## config.mk

```make
export PLATFORM = ihp-sg13g2
export DESIGN_NAME = dcim_cmd_rx_flat
export DESIGN_NICKNAME = d
export VERILOG_FILES = /design/src/rtl/dcim_pkg.sv /design/src/rtl/dcim_cmd_rx_if.sv /design/src/rtl/dcim_sync_edge.sv /design/src/rtl/dcim_cmd_rx.sv /design/src/flat_wrapper.sv
export SDC_FILE = /design/constraint.sdc
export NUM_CORES = 1
export LEC_CHECK = 0
export ABC_AREA = 1
export ABC_CLOCK_PERIOD_IN_PS = 1000
export BUFFER_PORTS_ARGS = -buffer_cell sg13g2_buf_2
export CORE_MARGIN = 20
export CORE_UTILIZATION = 46
export CTS_CLUSTER_SIZE = 8
export DETAILED_ROUTE_END_ITERATION = 12
export GPL_TIMING_DRIVEN = 0
export PLACE_DENSITY_LB_ADDON = 0.1
export SYNTH_ARGS = -nofsm -noshare
export SYNTH_HDL_FRONTEND = slang
export SYNTH_SLANG_ARGS = --single-unit
```

## constraint.sdc

```tcl
create_clock -name clk -period 1 [get_ports clk]
set_input_delay 0.1 -clock clk [delete_from_list [all_inputs] [get_ports clk]]
set_output_delay 0.1 -clock clk [all_outputs]
set_load 0.01 [all_outputs]
```

## src/rtl/dcim_pkg.sv

```systemverilog
// Shared opcodes, FSM state encoding and default geometry for the TinyDCIM command receiver.
package dcim_pkg;

    localparam int DCIM_ROWS = 8;
    localparam int DCIM_COLS = 8;

    localparam logic [7:0] OP_NOP    = 8'h00;
    localparam logic [3:0] OP_WROW   = 4'h1;   // upper nibble; lower nibble carries the row
    localparam logic [7:0] OP_LDACT  = 8'h20;
    localparam logic [7:0] OP_START  = 8'h30;
    localparam logic [7:0] OP_CLRERR = 8'hF0;

    typedef enum logic [1:0] {
        IDLE   = 2'd0,
        W_DATA = 2'd1,
        A_DATA = 2'd2
    } state_t;

endpackage

```

## src/rtl/dcim_cmd_rx_if.sv

```systemverilog
// Host byte-stream link: data byte plus toggle strobe from the host, toggle ack back to it.
interface dcim_cmd_rx_if;
    logic [7:0] host_data;
    logic       host_stb;
    logic       host_ack;

    modport master (output host_data, output host_stb, input host_ack);
    modport slave  (input host_data, input host_stb, output host_ack);
endinterface

```

## src/rtl/dcim_sync_edge.sv

```systemverilog
// Two-flop synchronizer for an asynchronous toggle line; pulses evt for one cycle per toggle.
module dcim_sync_edge (
    input  logic clk,
    input  logic rst_n,
    input  logic async_in,
    output logic evt
);
    logic sync_d, sync_q, prev_q;

    always_ff @(posedge clk) begin
        if (!rst_n) begin
            sync_d <= 1'b0;
            sync_q <= 1'b0;
            prev_q <= 1'b0;
        end else begin
            sync_d <= async_in;
            sync_q <= sync_d;
            prev_q <= sync_q;
        end
    end

    assign evt = sync_q ^ prev_q;

endmodule

```

## src/rtl/dcim_cmd_rx.sv

```systemverilog
// Pin-level command decoder feeding the TinyDCIM array write ports and start pulse.
// Optional payload idle timeout is built when DCIM_CMD_TIMEOUT_EN is defined.
module dcim_cmd_rx
    import dcim_pkg::*;
#(
    parameter int ROWS        = DCIM_ROWS,
    parameter int COLS        = DCIM_COLS,
    parameter int TIMEOUT_CYC = 65535
) (
    input  logic                                clk,
    input  logic                                rst_n,
    dcim_cmd_rx_if.slave                        host,
    input  logic                                arr_busy,
    output logic                                w_we,
    output logic [((ROWS > 1) ? $clog2(ROWS) : 1)-1:0] w_addr,
    output logic [COLS-1:0]                     w_data,
    output logic                                a_we,
    output logic [((ROWS > 1) ? $clog2(ROWS) : 1)-1:0] a_idx,
    output logic [7:0]                          a_data,
    output logic                                start,
    output logic                                err,
    output logic [1:0]                          state_dbg
);
    localparam int AW = (ROWS > 1) ? $clog2(ROWS) : 1;

    // Geometry outside what the opcode format can address leaves this block empty on purpose.
    if (ROWS > 16 || COLS != 8 || TIMEOUT_CYC < 1 || TIMEOUT_CYC > 65535) begin : g_bad_cfg
    end

    logic          stb_evt;
    logic [7:0]    rx_byte;
    state_t        state;
    logic [AW-1:0] row;
    logic [AW-1:0] idx;
    logic          ack_q;
    logic          tmo_hit;

    dcim_sync_edge u_sync (
        .clk      (clk),
        .rst_n    (rst_n),
        .async_in (host.host_stb),
        .evt      (stb_evt)
    );

    assign rx_byte       = host.host_data;
    assign host.host_ack = ack_q;
    assign state_dbg     = state;

`ifdef DCIM_CMD_TIMEOUT_EN
    localparam logic [15:0] TMO_LAST = 16'(TIMEOUT_CYC - 1);
    logic [15:0] tmo_cnt;

    // Counts idle cycles inside a payload state; any byte event restarts the window.
    always_ff @(posedge clk) begin
        if (!rst_n || stb_evt || state == IDLE) begin
            tmo_cnt <= 16'd0;
        end else if (!tmo_hit) begin
            tmo_cnt <= tmo_cnt + 16'd1;
        end
    end

    assign tmo_hit = (state != IDLE) && (tmo_cnt == TMO_LAST);
`else
    assign tmo_hit = 1'b0;
`endif

    always_ff @(posedge clk) begin
        if (!rst_n) begin
            state  <= IDLE;
            row    <= '0;
            idx    <= '0;
            ack_q  <= 1'b0;
            err    <= 1'b0;
            w_we   <= 1'b0;
            w_addr <= '0;
            w_data <= '0;
            a_we   <= 1'b0;
            a_idx  <= '0;
            a_data <= '0;
            start  <= 1'b0;
        end else begin
            w_we  <= 1'b0;
            a_we  <= 1'b0;
            start <= 1'b0;
            if (stb_evt) begin
                ack_q <= ~ack_q;
                case (state)
                    IDLE: begin
                        if (rx_byte[7:4] == OP_WROW) begin
                            if (int'(rx_byte[3:0]) < ROWS) begin
                                row   <= rx_byte[AW-1:0];
                                state <= W_DATA;
                            end else begin
                                err <= 1'b1;
                            end
                        end else begin
                            case (rx_byte)
                                OP_NOP: ;
                                OP_LDACT: begin
                                    idx   <= '0;
                                    state <= A_DATA;
                                end
                                OP_START: begin
                                    if (arr_busy) err   <= 1'b1;
                                    else          start <= 1'b1;
                                end
                                OP_CLRERR: err <= 1'b0;
                                default:   err <= 1'b1;
                            endcase
                        end
                    end
                    W_DATA: begin
                        w_we   <= 1'b1;
                        w_addr <= row;
                        w_data <= rx_byte[COLS-1:0];
                        state  <= IDLE;
                    end
                    A_DATA: begin
                        a_we   <= 1'b1;
                        a_idx  <= idx;
                        a_data <= rx_byte;
                        idx    <= idx + 1'b1;
                        if (idx == AW'(ROWS - 1)) state <= IDLE;
                    end
                    default: state <= IDLE;
                endcase
            end else if (tmo_hit) begin
                state <= IDLE;
                err   <= 1'b1;
            end else if (!(state inside {IDLE, W_DATA, A_DATA})) begin
                state <= IDLE;
            end
        end
    end

endmodule

```

## src/flat_wrapper.sv

```systemverilog
// flat-port wrapper written by rule: the top's interface ports become plain ports
module dcim_cmd_rx_flat import dcim_pkg::*;
#(
    parameter int ROWS        = DCIM_ROWS,
    parameter int COLS        = DCIM_COLS,
    parameter int TIMEOUT_CYC = 65535
)
  (clk, rst_n, arr_busy, w_we, w_addr, w_data, a_we, a_idx, a_data, start, err, state_dbg, host_host_data, host_host_stb, host_host_ack);
  dcim_cmd_rx_if host_i ();
  input  logic clk;
  input  logic rst_n;
  input  logic arr_busy;
  output logic w_we;
  output logic [((ROWS > 1) ? $clog2(ROWS) : 1)-1:0] w_addr;
  output logic [COLS-1:0] w_data;
  output logic a_we;
  output logic [((ROWS > 1) ? $clog2(ROWS) : 1)-1:0] a_idx;
  output logic [7:0] a_data;
  output logic start;
  output logic err;
  output logic [1:0] state_dbg;
  input wire logic [$bits(host_i.host_data)-1:0] host_host_data;
  input wire logic [$bits(host_i.host_stb)-1:0] host_host_stb;
  output wire logic [$bits(host_i.host_ack)-1:0] host_host_ack;
  assign host_i.host_data = host_host_data;
  assign host_i.host_stb = host_host_stb;
  assign host_host_ack = host_i.host_ack;
  dcim_cmd_rx #(.ROWS(ROWS), .COLS(COLS), .TIMEOUT_CYC(TIMEOUT_CYC)) u_core (.clk(clk), .rst_n(rst_n), .host(host_i), .arr_busy(arr_busy), .w_we(w_we), .w_addr(w_addr), .w_data(w_data), .a_we(a_we), .a_idx(a_idx), .a_data(a_data), .start(start), .err(err), .state_dbg(state_dbg));
endmodule
```

==> flow_summary.toml, run 1 <==
[run_status]
status = "complete, but fails checks"
violations = "negative setup slack"

[final_layout]
antenna_cells = 0
postLayoutCellArea_um2 = 4370
nNetsFinal = 320
regArea_um2 = 1870
fillerInstances = 356
multiInputGateArea_um2 = 1100
drive_gt1_frac = 0.295
synthToLayoutAreaGrowth_pct = 34.5
fin_cells = 308

[drt]
wirelength_mm = 6.42
top_layer = "Metal4"
via_per_inst = 5.03
drc_errors = 0
wl_metal3_mm = 2.94
postRouteAntennaNets = 0
wl_per_cell_um = 20.8
detail_route.first_pass.iterations = 4
routedLengthmetal2_mm = 3.41
drt_iter0_markers = 70
vias = 1548
wl_metal4_um = 77

[sta]
rsz0062_at_grt = "yes"
finalHoldViolations = 0
finClkSkew_ps = 4.71
period_share = 1.06
drv_slew = 0
drv_fanout = 0
max_freq_mhz = 947
tns_ps = -478
max_slew.worst_pin.slew_ps = 191
period_needed_ps = 1060
slew_headroom = 0.924
setup_ws_ps = -55.7
finalSetupViolations = 19

[grt]
overflow = 0
grt_max_degree = 9
antenna_found_initial = 0
grt_use_total = 0.0613
grt_pass1_vias = 1603
grt_pass1_wl_mm = 10.3

[clocking]
cts_tree = "built"
cts_buffers = 9
cts_sinks = 38
cts.clk_slew.worst_paths_ps = 40
cts_max_level = 3
cts_max_path_buffers = 2
root_buffer = "buf_4"
cts_hold_buf = 0
clkLatencyLatePin_ps = 230

[synthesis]
yosysTopAreaCellShare = 0.573
synthTopCellsByCount = "38 x dfrbpq_1, 33 x inv_1, 29 x o21ai_1, 23 x a21oi_1, 23 x nand2_1"
synthTopCellsByArea = "dfrbpq_1 57%, o21ai_1 8.1%, a21oi_1 6.4%"
ys_warn_count = 1
ys_types = 21
synth_cells = 200
ys.flop_type = "dfrbpq_1"
syn_area_um2 = 3250
synth-seq-cells = 38
seq_area_frac_synth = 0.573
yosysMostFrequentCell = "dfrbpq_1"
synth_top_area_cell = "dfrbpq_1"
synth.avg_cell_area_um2 = 16.2

[pwr]
powerDensity_nw_per_um2 = 690
power_mw = 3.01
peakVddDrop_v = 0.00482
power_leakage_nw = 164

[setup_path]
worstPathMaxFanout = 4
crit_path_end_kind = "register"
start_kind = "register"
r2r_start = "u_core.u_sync.sync_q"
worstPathRequired_ps = 1110
path_class = "reg2reg"
r2r_end = "u_core.w_data[4]"
arrival_ps = 1160
reg2reg_slack_ps = -60
ff2ff_path_depth = 7

[die]
start_util = 0.490
die_w_um = 124
die_h_um = 124
fp.coreArea_um2 = 6630
nWellTaps = 0
die_area_um2 = 15400
pin_count = 41
rows = 21

[placement]
place_area_um2 = 3920
portBuffers = 39
place_ws_ps = -297
hpwl_mm = 4.93
gp_congestion = 0.501
dp.cells = 283

[hold_path]
hold_path_class = "in2reg"
min_to = "u_core.u_sync.sync_d"
holdCritStartpoint = "host_host_stb"
holdPathStages = 3

[flow_run]
cap_violations = 0
==> logic make-up (layout without fill, tap and decap cells) <==
logic type                count (synthesis)  after routing  synth area share
DFF                                      38             38             0.573
AOI/OAI and AO/OA                        61             61             0.185
xor gates and xnor gates                  1              1           0.00447
other                                     1             38           0.00223
and+or+nand+nor                          56             56             0.137
buffers and inverters                    43            114            0.0972
==> cell type report <==
cell class | instances | share of cell area
tie cells | 38 | 0.0631
flip-flops and latches | 38 | 0.428
inverters | 34 | 0.0436
clock inverters | 2 | 0.00249
multi-input cells | 118 | 0.253
plain buffers | 9 | 0.0337
repair buffers | 60 | 0.147
clock buffers | 9 | 0.0299
==> critical path, cell delays in order, from the launching register on <==
cell and delay (ps):
dfrbpq_2 200, xor2_1 180, nand3_1 120, buf_2 120, buf_8 80, buf_2 70, o21ai_1 110, a21oi_1 50
==> what timing repair did <==
| action | CTS | global route |
|---|---|---|
| setup buffers | 14 | 5 |
| endpoints found under the hold margin | 0 | 0 |
| endpoints found under the setup margin | 30 | 32 |
| pin swaps | 8 | 11 |
| gates resized for setup | 22 | 13 |
==> layout by cell type (no fill, tap or decap), drive strengths merged <==
cell type / n
nand3: 8
nand2: 23
inv: 36
buf: 78
nor2b: 3
xor2: 1
nor3: 3
nand2b: 2
tiehi: 38
nand4: 1
a21oi: 32
o21ai: 29
nor2: 15
nor4: 1
dfrbpq: 38
==> sequential cells by signal, summed over array words and instances, names as in the netlist <==
name / count
u_core.a_idx: 3
u_core.w_data: 8
u_core.a_data: 8
u_core.start: 1
u_core.row: 3
u_core.u_sync.sync_d: 1
u_core.w_we: 1
u_core.state_dbg: 2
u_core.w_addr: 3
u_core.a_we: 1
u_core.idx: 3
u_core.u_sync.sync_q: 1
u_core.err: 1
u_core.u_sync.prev_q: 1
u_core.host.host_ack: 1
==> metrics by stage <==
stage	util	hold WS, ps
4_1_cts	0.649	10.5
3_3_place_gp	0.584	245
3_5_place_dp	0.591	249
6_report	0.659	16.5
2_1_floorplan	-	183
5_1_grt	0.659	1.39
==> power by group <==
| part | switching [mW] | internal (mW) |
|---|---|---|
| Clock | 0.336 | 0.335 |
| Sequential | 0.0165 | 2.10 |
| Combinational | 0.132 | 0.0905 |
| Total | 0.484 | 2.53 |
==> metal layers <==
| layer | track usage | vias to the layer above |
|---|---|---|
| Metal4 | 0 | 0 |
| Metal5 | 0 | - |
| Metal1 | - | 855 |
| Metal3 | 0.103 | 21 |
| Metal2 | 0.147 | 672 |
==> worst max-delay path by stage <==
stage,slack (ps),cells after the start,endpoint,from
after floorplan,60,6,u_core.a_data[0],u_core.u_sync.sync_q
after global placement,-90,6,u_core.w_data[1],u_core.u_sync.sync_q
after detailed placement,-300,7,u_core.a_data[7],u_core.u_sync.sync_q
after CTS,-30,7,u_core.w_data[2],u_core.u_sync.sync_q
after global routing,-130,7,u_core.w_data[4],u_core.u_sync.sync_q
final,-60,7,u_core.w_data[4],u_core.u_sync.sync_q
(Power assumes the default switching activity.)
==> run 2, diff against run 1 <==
- CORE_ASPECT_RATIO: not set -> 1.5
- REMOVE_ABC_BUFFERS: not set -> 1
==> run 2 against run 1 <==
  * The flow still finishes with violations (negative setup slack)
  * Clock skew is 0.89 ps lower
  * Final cell count is 1.6% higher
  * Critical path type unchanged
  * Non-clock buffer count is 5 higher
  * Utilization is 0.082 points lower
==> flow_summary.toml, run 2 (synthesis gave the netlist of run 1 again) <==
[final_layout]
final_common_cell = "buf_2"
postLayoutCellArea_um2 = 4410
fillerInstances = 358
nNetsFinal = 325
antenna_cells = 0
drive_gt1_frac = 0.281
final_util = 0.658
reg.largest.list = "u_core.a_data: 8 flops, u_core.w_data: 8 flops"
final_cell_mix = "42 x buf_2, 38 x tiehi, 35 x dfrbpq_1"
fin_cells = 313
synthToLayoutAreaGrowth_pct = 35.7

[grt]
antenna_found_initial = 0
grt_pass1_wl_mm = 9.11
grt_pass1_vias = 1524
overflow = 0
grt_use_total = 0.0561
grt_max_degree = 9

[sta]
finalHoldViolations = 0
period_share = 1.04
drv_fanout = 0
finClkSkew_ps = 3.82
slew_headroom = 0.933
rsz0062_at_grt = "yes"
setup_ws_ps = -37.8
tns_ps = -287
max_slew.worst_pin.slew_ps = 168
finalSetupViolations = 18
period_needed_ps = 1040
drv_slew = 0
max_freq_mhz = 964

[die]
die_w_um = 109
fp.coreArea_um2 = 6700
pin_count = 41
die_h_um = 143
die_area_um2 = 15500
rows = 26
start_util = 0.485
nWellTaps = 0

[drt]
wl_per_cell_um = 18.7
detail_route.first_pass.iterations = 4
postRouteAntennaNets = 0
drt_iter0_markers = 80
via_per_inst = 4.89
drc_errors = 0
vias = 1531
wirelength_mm = 5.86

[setup_path]
cp_cell_sequence = "xor2_1 -> buf_1 -> inv_2 -> nor2_2 -> buf_2 -> buf_8 -> o21ai_1 -> a21oi_2"
worstPathMaxFanout = 8
worstPathRequired_ps = 1100
cp_slowest_cell = "dfrbpq_2"
r2r_start = "u_core.u_sync.sync_q"
crit_path_end_kind = "register"
path_class = "reg2reg"
start_kind = "register"
cp-startpoint = "u_core.u_sync.sync_q"
ff2ff_path_depth = 8
r2r_end = "u_core.a_data[5]"
critical_path.max_stage_delay_ps = 200
reg2reg_slack_ps = -40
arrival_ps = 1140

[clocking]
root_buffer = "buf_4"
cts_max_level = 3
cts_max_path_buffers = 2
cts_tree = "built"
cts.clk_slew.worst_paths_ps = 40
cts_buffers = 9
cts_sinks = 38
clkLatencyLatePin_ps = 220

[placement]
place_area_um2 = 3840
dp.cells = 280
gp_congestion = 0.509
hpwl_mm = 4.36
portBuffers = 40

[hold_path]
min_to = "u_core.a_data[1]"
holdCritStartpoint = "host_host_data[1]"
holdPathStages = 3
hold_path_class = "in2reg"

[run_status]
status = "complete, but fails checks"
violations = "negative setup slack"

[pwr]
power_mw = 3.01
powerDensity_nw_per_um2 = 684
peakVddDrop_v = 0.00624
power_leakage_nw = 166

[flow_run]
cap_violations = 0
==> run 2: changes by cell type in the layout (fill, tap and decap cells not counted), sizes merged <==
cell / before / now
buf: 78 / 82
dlygate4sd3: 0 / 1
==> run 2: worst max-delay path, delay by kind of cell, from the launching register on <==
kind                   cells  cell delay [ps]
AO/OA/AOI/OAI              2              140
AND/OR/NAND/NOR            1               80
flip-flops                 1              200
XOR/XNOR                   1              160
buffers and inverters      4              330
==> run 2: metrics by stage <==
| stage | hold slack (ps) | setup slack, ps |
|---|---|---|
| floorplan | 179 | -315 |
| finish | 80.0 | -37.8 |
| CTS | 8.73 | -31.1 |
| global route | 56.4 | -97.5 |
| detailed placement | 248 | -358 |
| global placement | 244 | -729 |
==> run 2: timing repair <==
item                                    4_1_cts  5_1_grt
endpoints found under the setup margin       32       31
setup buffers                                12        9
pin swaps                                     7       13
hold buffers                                  0        1
hold endpoints to repair                      0        1
resized for setup                            26       16
==> run 2: worst max path at each step <==
stage / to / depth (start not counted)
after detailed placement: u_core.a_data[0] / 7
final: u_core.a_data[5] / 8
after global routing: u_core.a_data[7] / 8
after floorplan: u_core.w_addr[0] / 4
after CTS: u_core.a_data[5] / 7
after global placement: u_core.w_addr[2] / 4
==> run 2: where the power goes <==
| part | internal, mW | total (mW) | switching (mW) |
|---|---|---|---|
| registers | 2.10 | 2.12 | 0.0153 |
| clock network | 0.336 | 0.678 | 0.343 |
| logic | 0.0918 | 0.218 | 0.126 |
| total | 2.53 | 3.01 | 0.484 |
==> run 2: layout make-up <==
type | instances | area, µm² | area share
clock inverters | 2 | 10.9 | 0.00247
multi-input cells | 118 | 1110 | 0.251
clock buffers | 9 | 131 | 0.0296
tie cells | 38 | 276 | 0.0626
repair buffers | 74 | 827 | 0.188
inverters | 34 | 189 | 0.0428
flip-flops and latches | 38 | 1870 | 0.424
==> run 2: routing by layer <==
| layer | routed length, µm | vias to the layer above | track usage |
|---|---|---|---|
| Metal5 | 0 | - | 0 |
| Metal3 | 2390 | 24 | 0.0798 |
| Metal1 | - | 867 | - |
| Metal4 | 90 | 0 | 0 |
| Metal2 | 3380 | 640 | 0.157 |
==> run 3, diff against run 2 <==
- PLACE_DENSITY_LB_ADDON: 0.1 -> 0.3
==> run 3 against run 2 <==
  * The run still ends with negative setup slack unresolved
  * Final cell count rose by 1.3%
  * First-iteration DRC count rose by 13%
  * Combinational power increased by 10%
  * Sequential share of layout area down 0.88 points
==> flow_summary.toml, run 3 (synthesis gave the netlist of run 1 again) <==
[sta]
drv_slew = 0
setup_ws_ps = -60.0
max_slew.worst_pin.slew_ps = 184
period_share = 1.06
finClkSkew_ps = 3.17
rsz0062_at_grt = "yes"
max_freq_mhz = 943
tns_ps = -97.1
drv_fanout = 0
hold_slack_ps = 23.2
period_needed_ps = 1060
slew_headroom = 0.927
finalHoldViolations = 0
finalSetupViolations = 6

[die]
nWellTaps = 0
start_util = 0.485
fp.coreArea_um2 = 6700
pin_count = 41
rows = 26
die_h_um = 143
die_w_um = 109
die_area_um2 = 15500

[final_layout]
regArea_um2 = 1870
drive_gt1_frac = 0.319
multiInputGateArea_um2 = 1140
fin_cells = 317
nNetsFinal = 329
final_cell_mix = "45 x buf_2, 38 x tiehi, 34 x dfrbpq_1"
postLayoutCellArea_um2 = 4510
fillerInstances = 347
final_common_cell = "buf_2"
antenna_cells = 0
synthToLayoutAreaGrowth_pct = 38.7
reg.largest.list = "u_core.a_data: 8 flops, u_core.w_data: 8 flops"

[pwr]
power_leakage_nw = 164
power_mw = 3.04
powerDensity_nw_per_um2 = 674
peakVddDrop_v = 0.00419

[hold_path]
hold_path_class = "in2reg"
holdPathStages = 3

[clocking]
cts_sinks = 38
cts_tree = "built"
cts_max_level = 3
clkLatencyLatePin_ps = 220
cts_max_path_buffers = 2
cts_buffers = 9
cts_hold_buf = 0
cts.clk_slew.worst_paths_ps = 40
root_buffer = "buf_4"

[grt]
grt_pass1_vias = 1521
grt_util_metal2 = 0.170
antenna_found_initial = 0
grt_pass1_wl_mm = 9.62
overflow = 0
grt_use_total = 0.0578
busiest_layer = "Metal2"
grtUsagemetal4 = 0
grt_max_degree = 9
use_metal3 = 0.0759

[placement]
gp_congestion = 0.504
portBuffers = 40
place_area_um2 = 3850
dp.cells = 282
hpwl_mm = 4.58

[drt]
via_per_inst = 5.13
vias = 1627
wirelength_mm = 6.53
detail_route.first_pass.iterations = 4
wl_per_cell_um = 20.6
drt_iter0_markers = 90
drc_errors = 0
postRouteAntennaNets = 0

[setup_path]
start_kind = "register"
crit_path_end_kind = "register"
cp_cell_sequence = "xor2_1 -> buf_2 -> buf_8 -> o21ai_1 -> nor2_2 -> buf_1 -> nand3_1 -> nand2_1 -> nor2b_2"
worstPathMaxFanout = 3
arrival_ps = 1170
worstPathRequired_ps = 1110
ff2ff_path_depth = 9
critical_path.max_stage_delay_ps = 200
cp_slowest_cell = "dfrbpq_2"
path_class = "reg2reg"

[run_status]
status = "complete, but fails checks"
violations = "negative setup slack"

[flow_run]
cap_violations = 0
## run 3: path summary, 6_finish.rpt
path | endpoint | slack (ps) | from
hold reg to reg | u_core.u_sync.sync_q | 260 | u_core.u_sync.sync_d
setup reg to reg | u_core.state_dbg[0] | -60 | u_core.u_sync.sync_q
hold / removal | u_core.u_sync.sync_d | 20 | host_host_stb
setup / recovery | u_core.state_dbg[0] | -60 | u_core.u_sync.sync_q
## run 3: routing by layer
metal | share of wire | wire length, µm
Metal3 | 0.36 | 2370
Metal5 | 0 | 0
Metal2 | 0.61 | 3960
Metal4 | 0.031 | 203
## run 3: timing repair
item                                    4_1_cts  5_1_grt
endpoints found under the setup margin       30       27
resized for setup                            17       37
endpoints found under the hold margin         0        0
pin swaps                                     7       15
setup buffers                                14       11
## run 3: layout make-up
| cell class | count | share of cell area |
|---|---|---|
| clock buffer | 9 | 0.0290 |
| clock inverter | 2 | 0.00242 |
| inverter | 34 | 0.0431 |
| multi-input combinational | 118 | 0.254 |
| sequential | 38 | 0.415 |
| tie | 38 | 0.0612 |
| timing repair buffer | 78 | 0.195 |
## run 3: metrics by stage
step / utilization / setup slack [ps]
6_report: 0.673 / -60.0
5_1_grt: 0.673 / -127
4_1_cts: 0.621 / -34.3
3_5_place_dp: 0.575 / -319
3_3_place_gp: 0.560 / -685
2_1_floorplan: - / -315
## run 3: report_power, final
group	internal, mW	switching (mW)
clock	0.335	0.339
combinational	0.102	0.138
sequential	2.10	0.0167
## run 3: critical path, delay by kind of cell, from the launching register on
kind / cells / cell delay (ps)
XOR/XNOR: 1 / 140
AND/OR/NAND/NOR: 4 / 260
buffers and inverters: 3 / 280
AO/OA/AOI/OAI: 1 / 70
flip-flops: 1 / 200
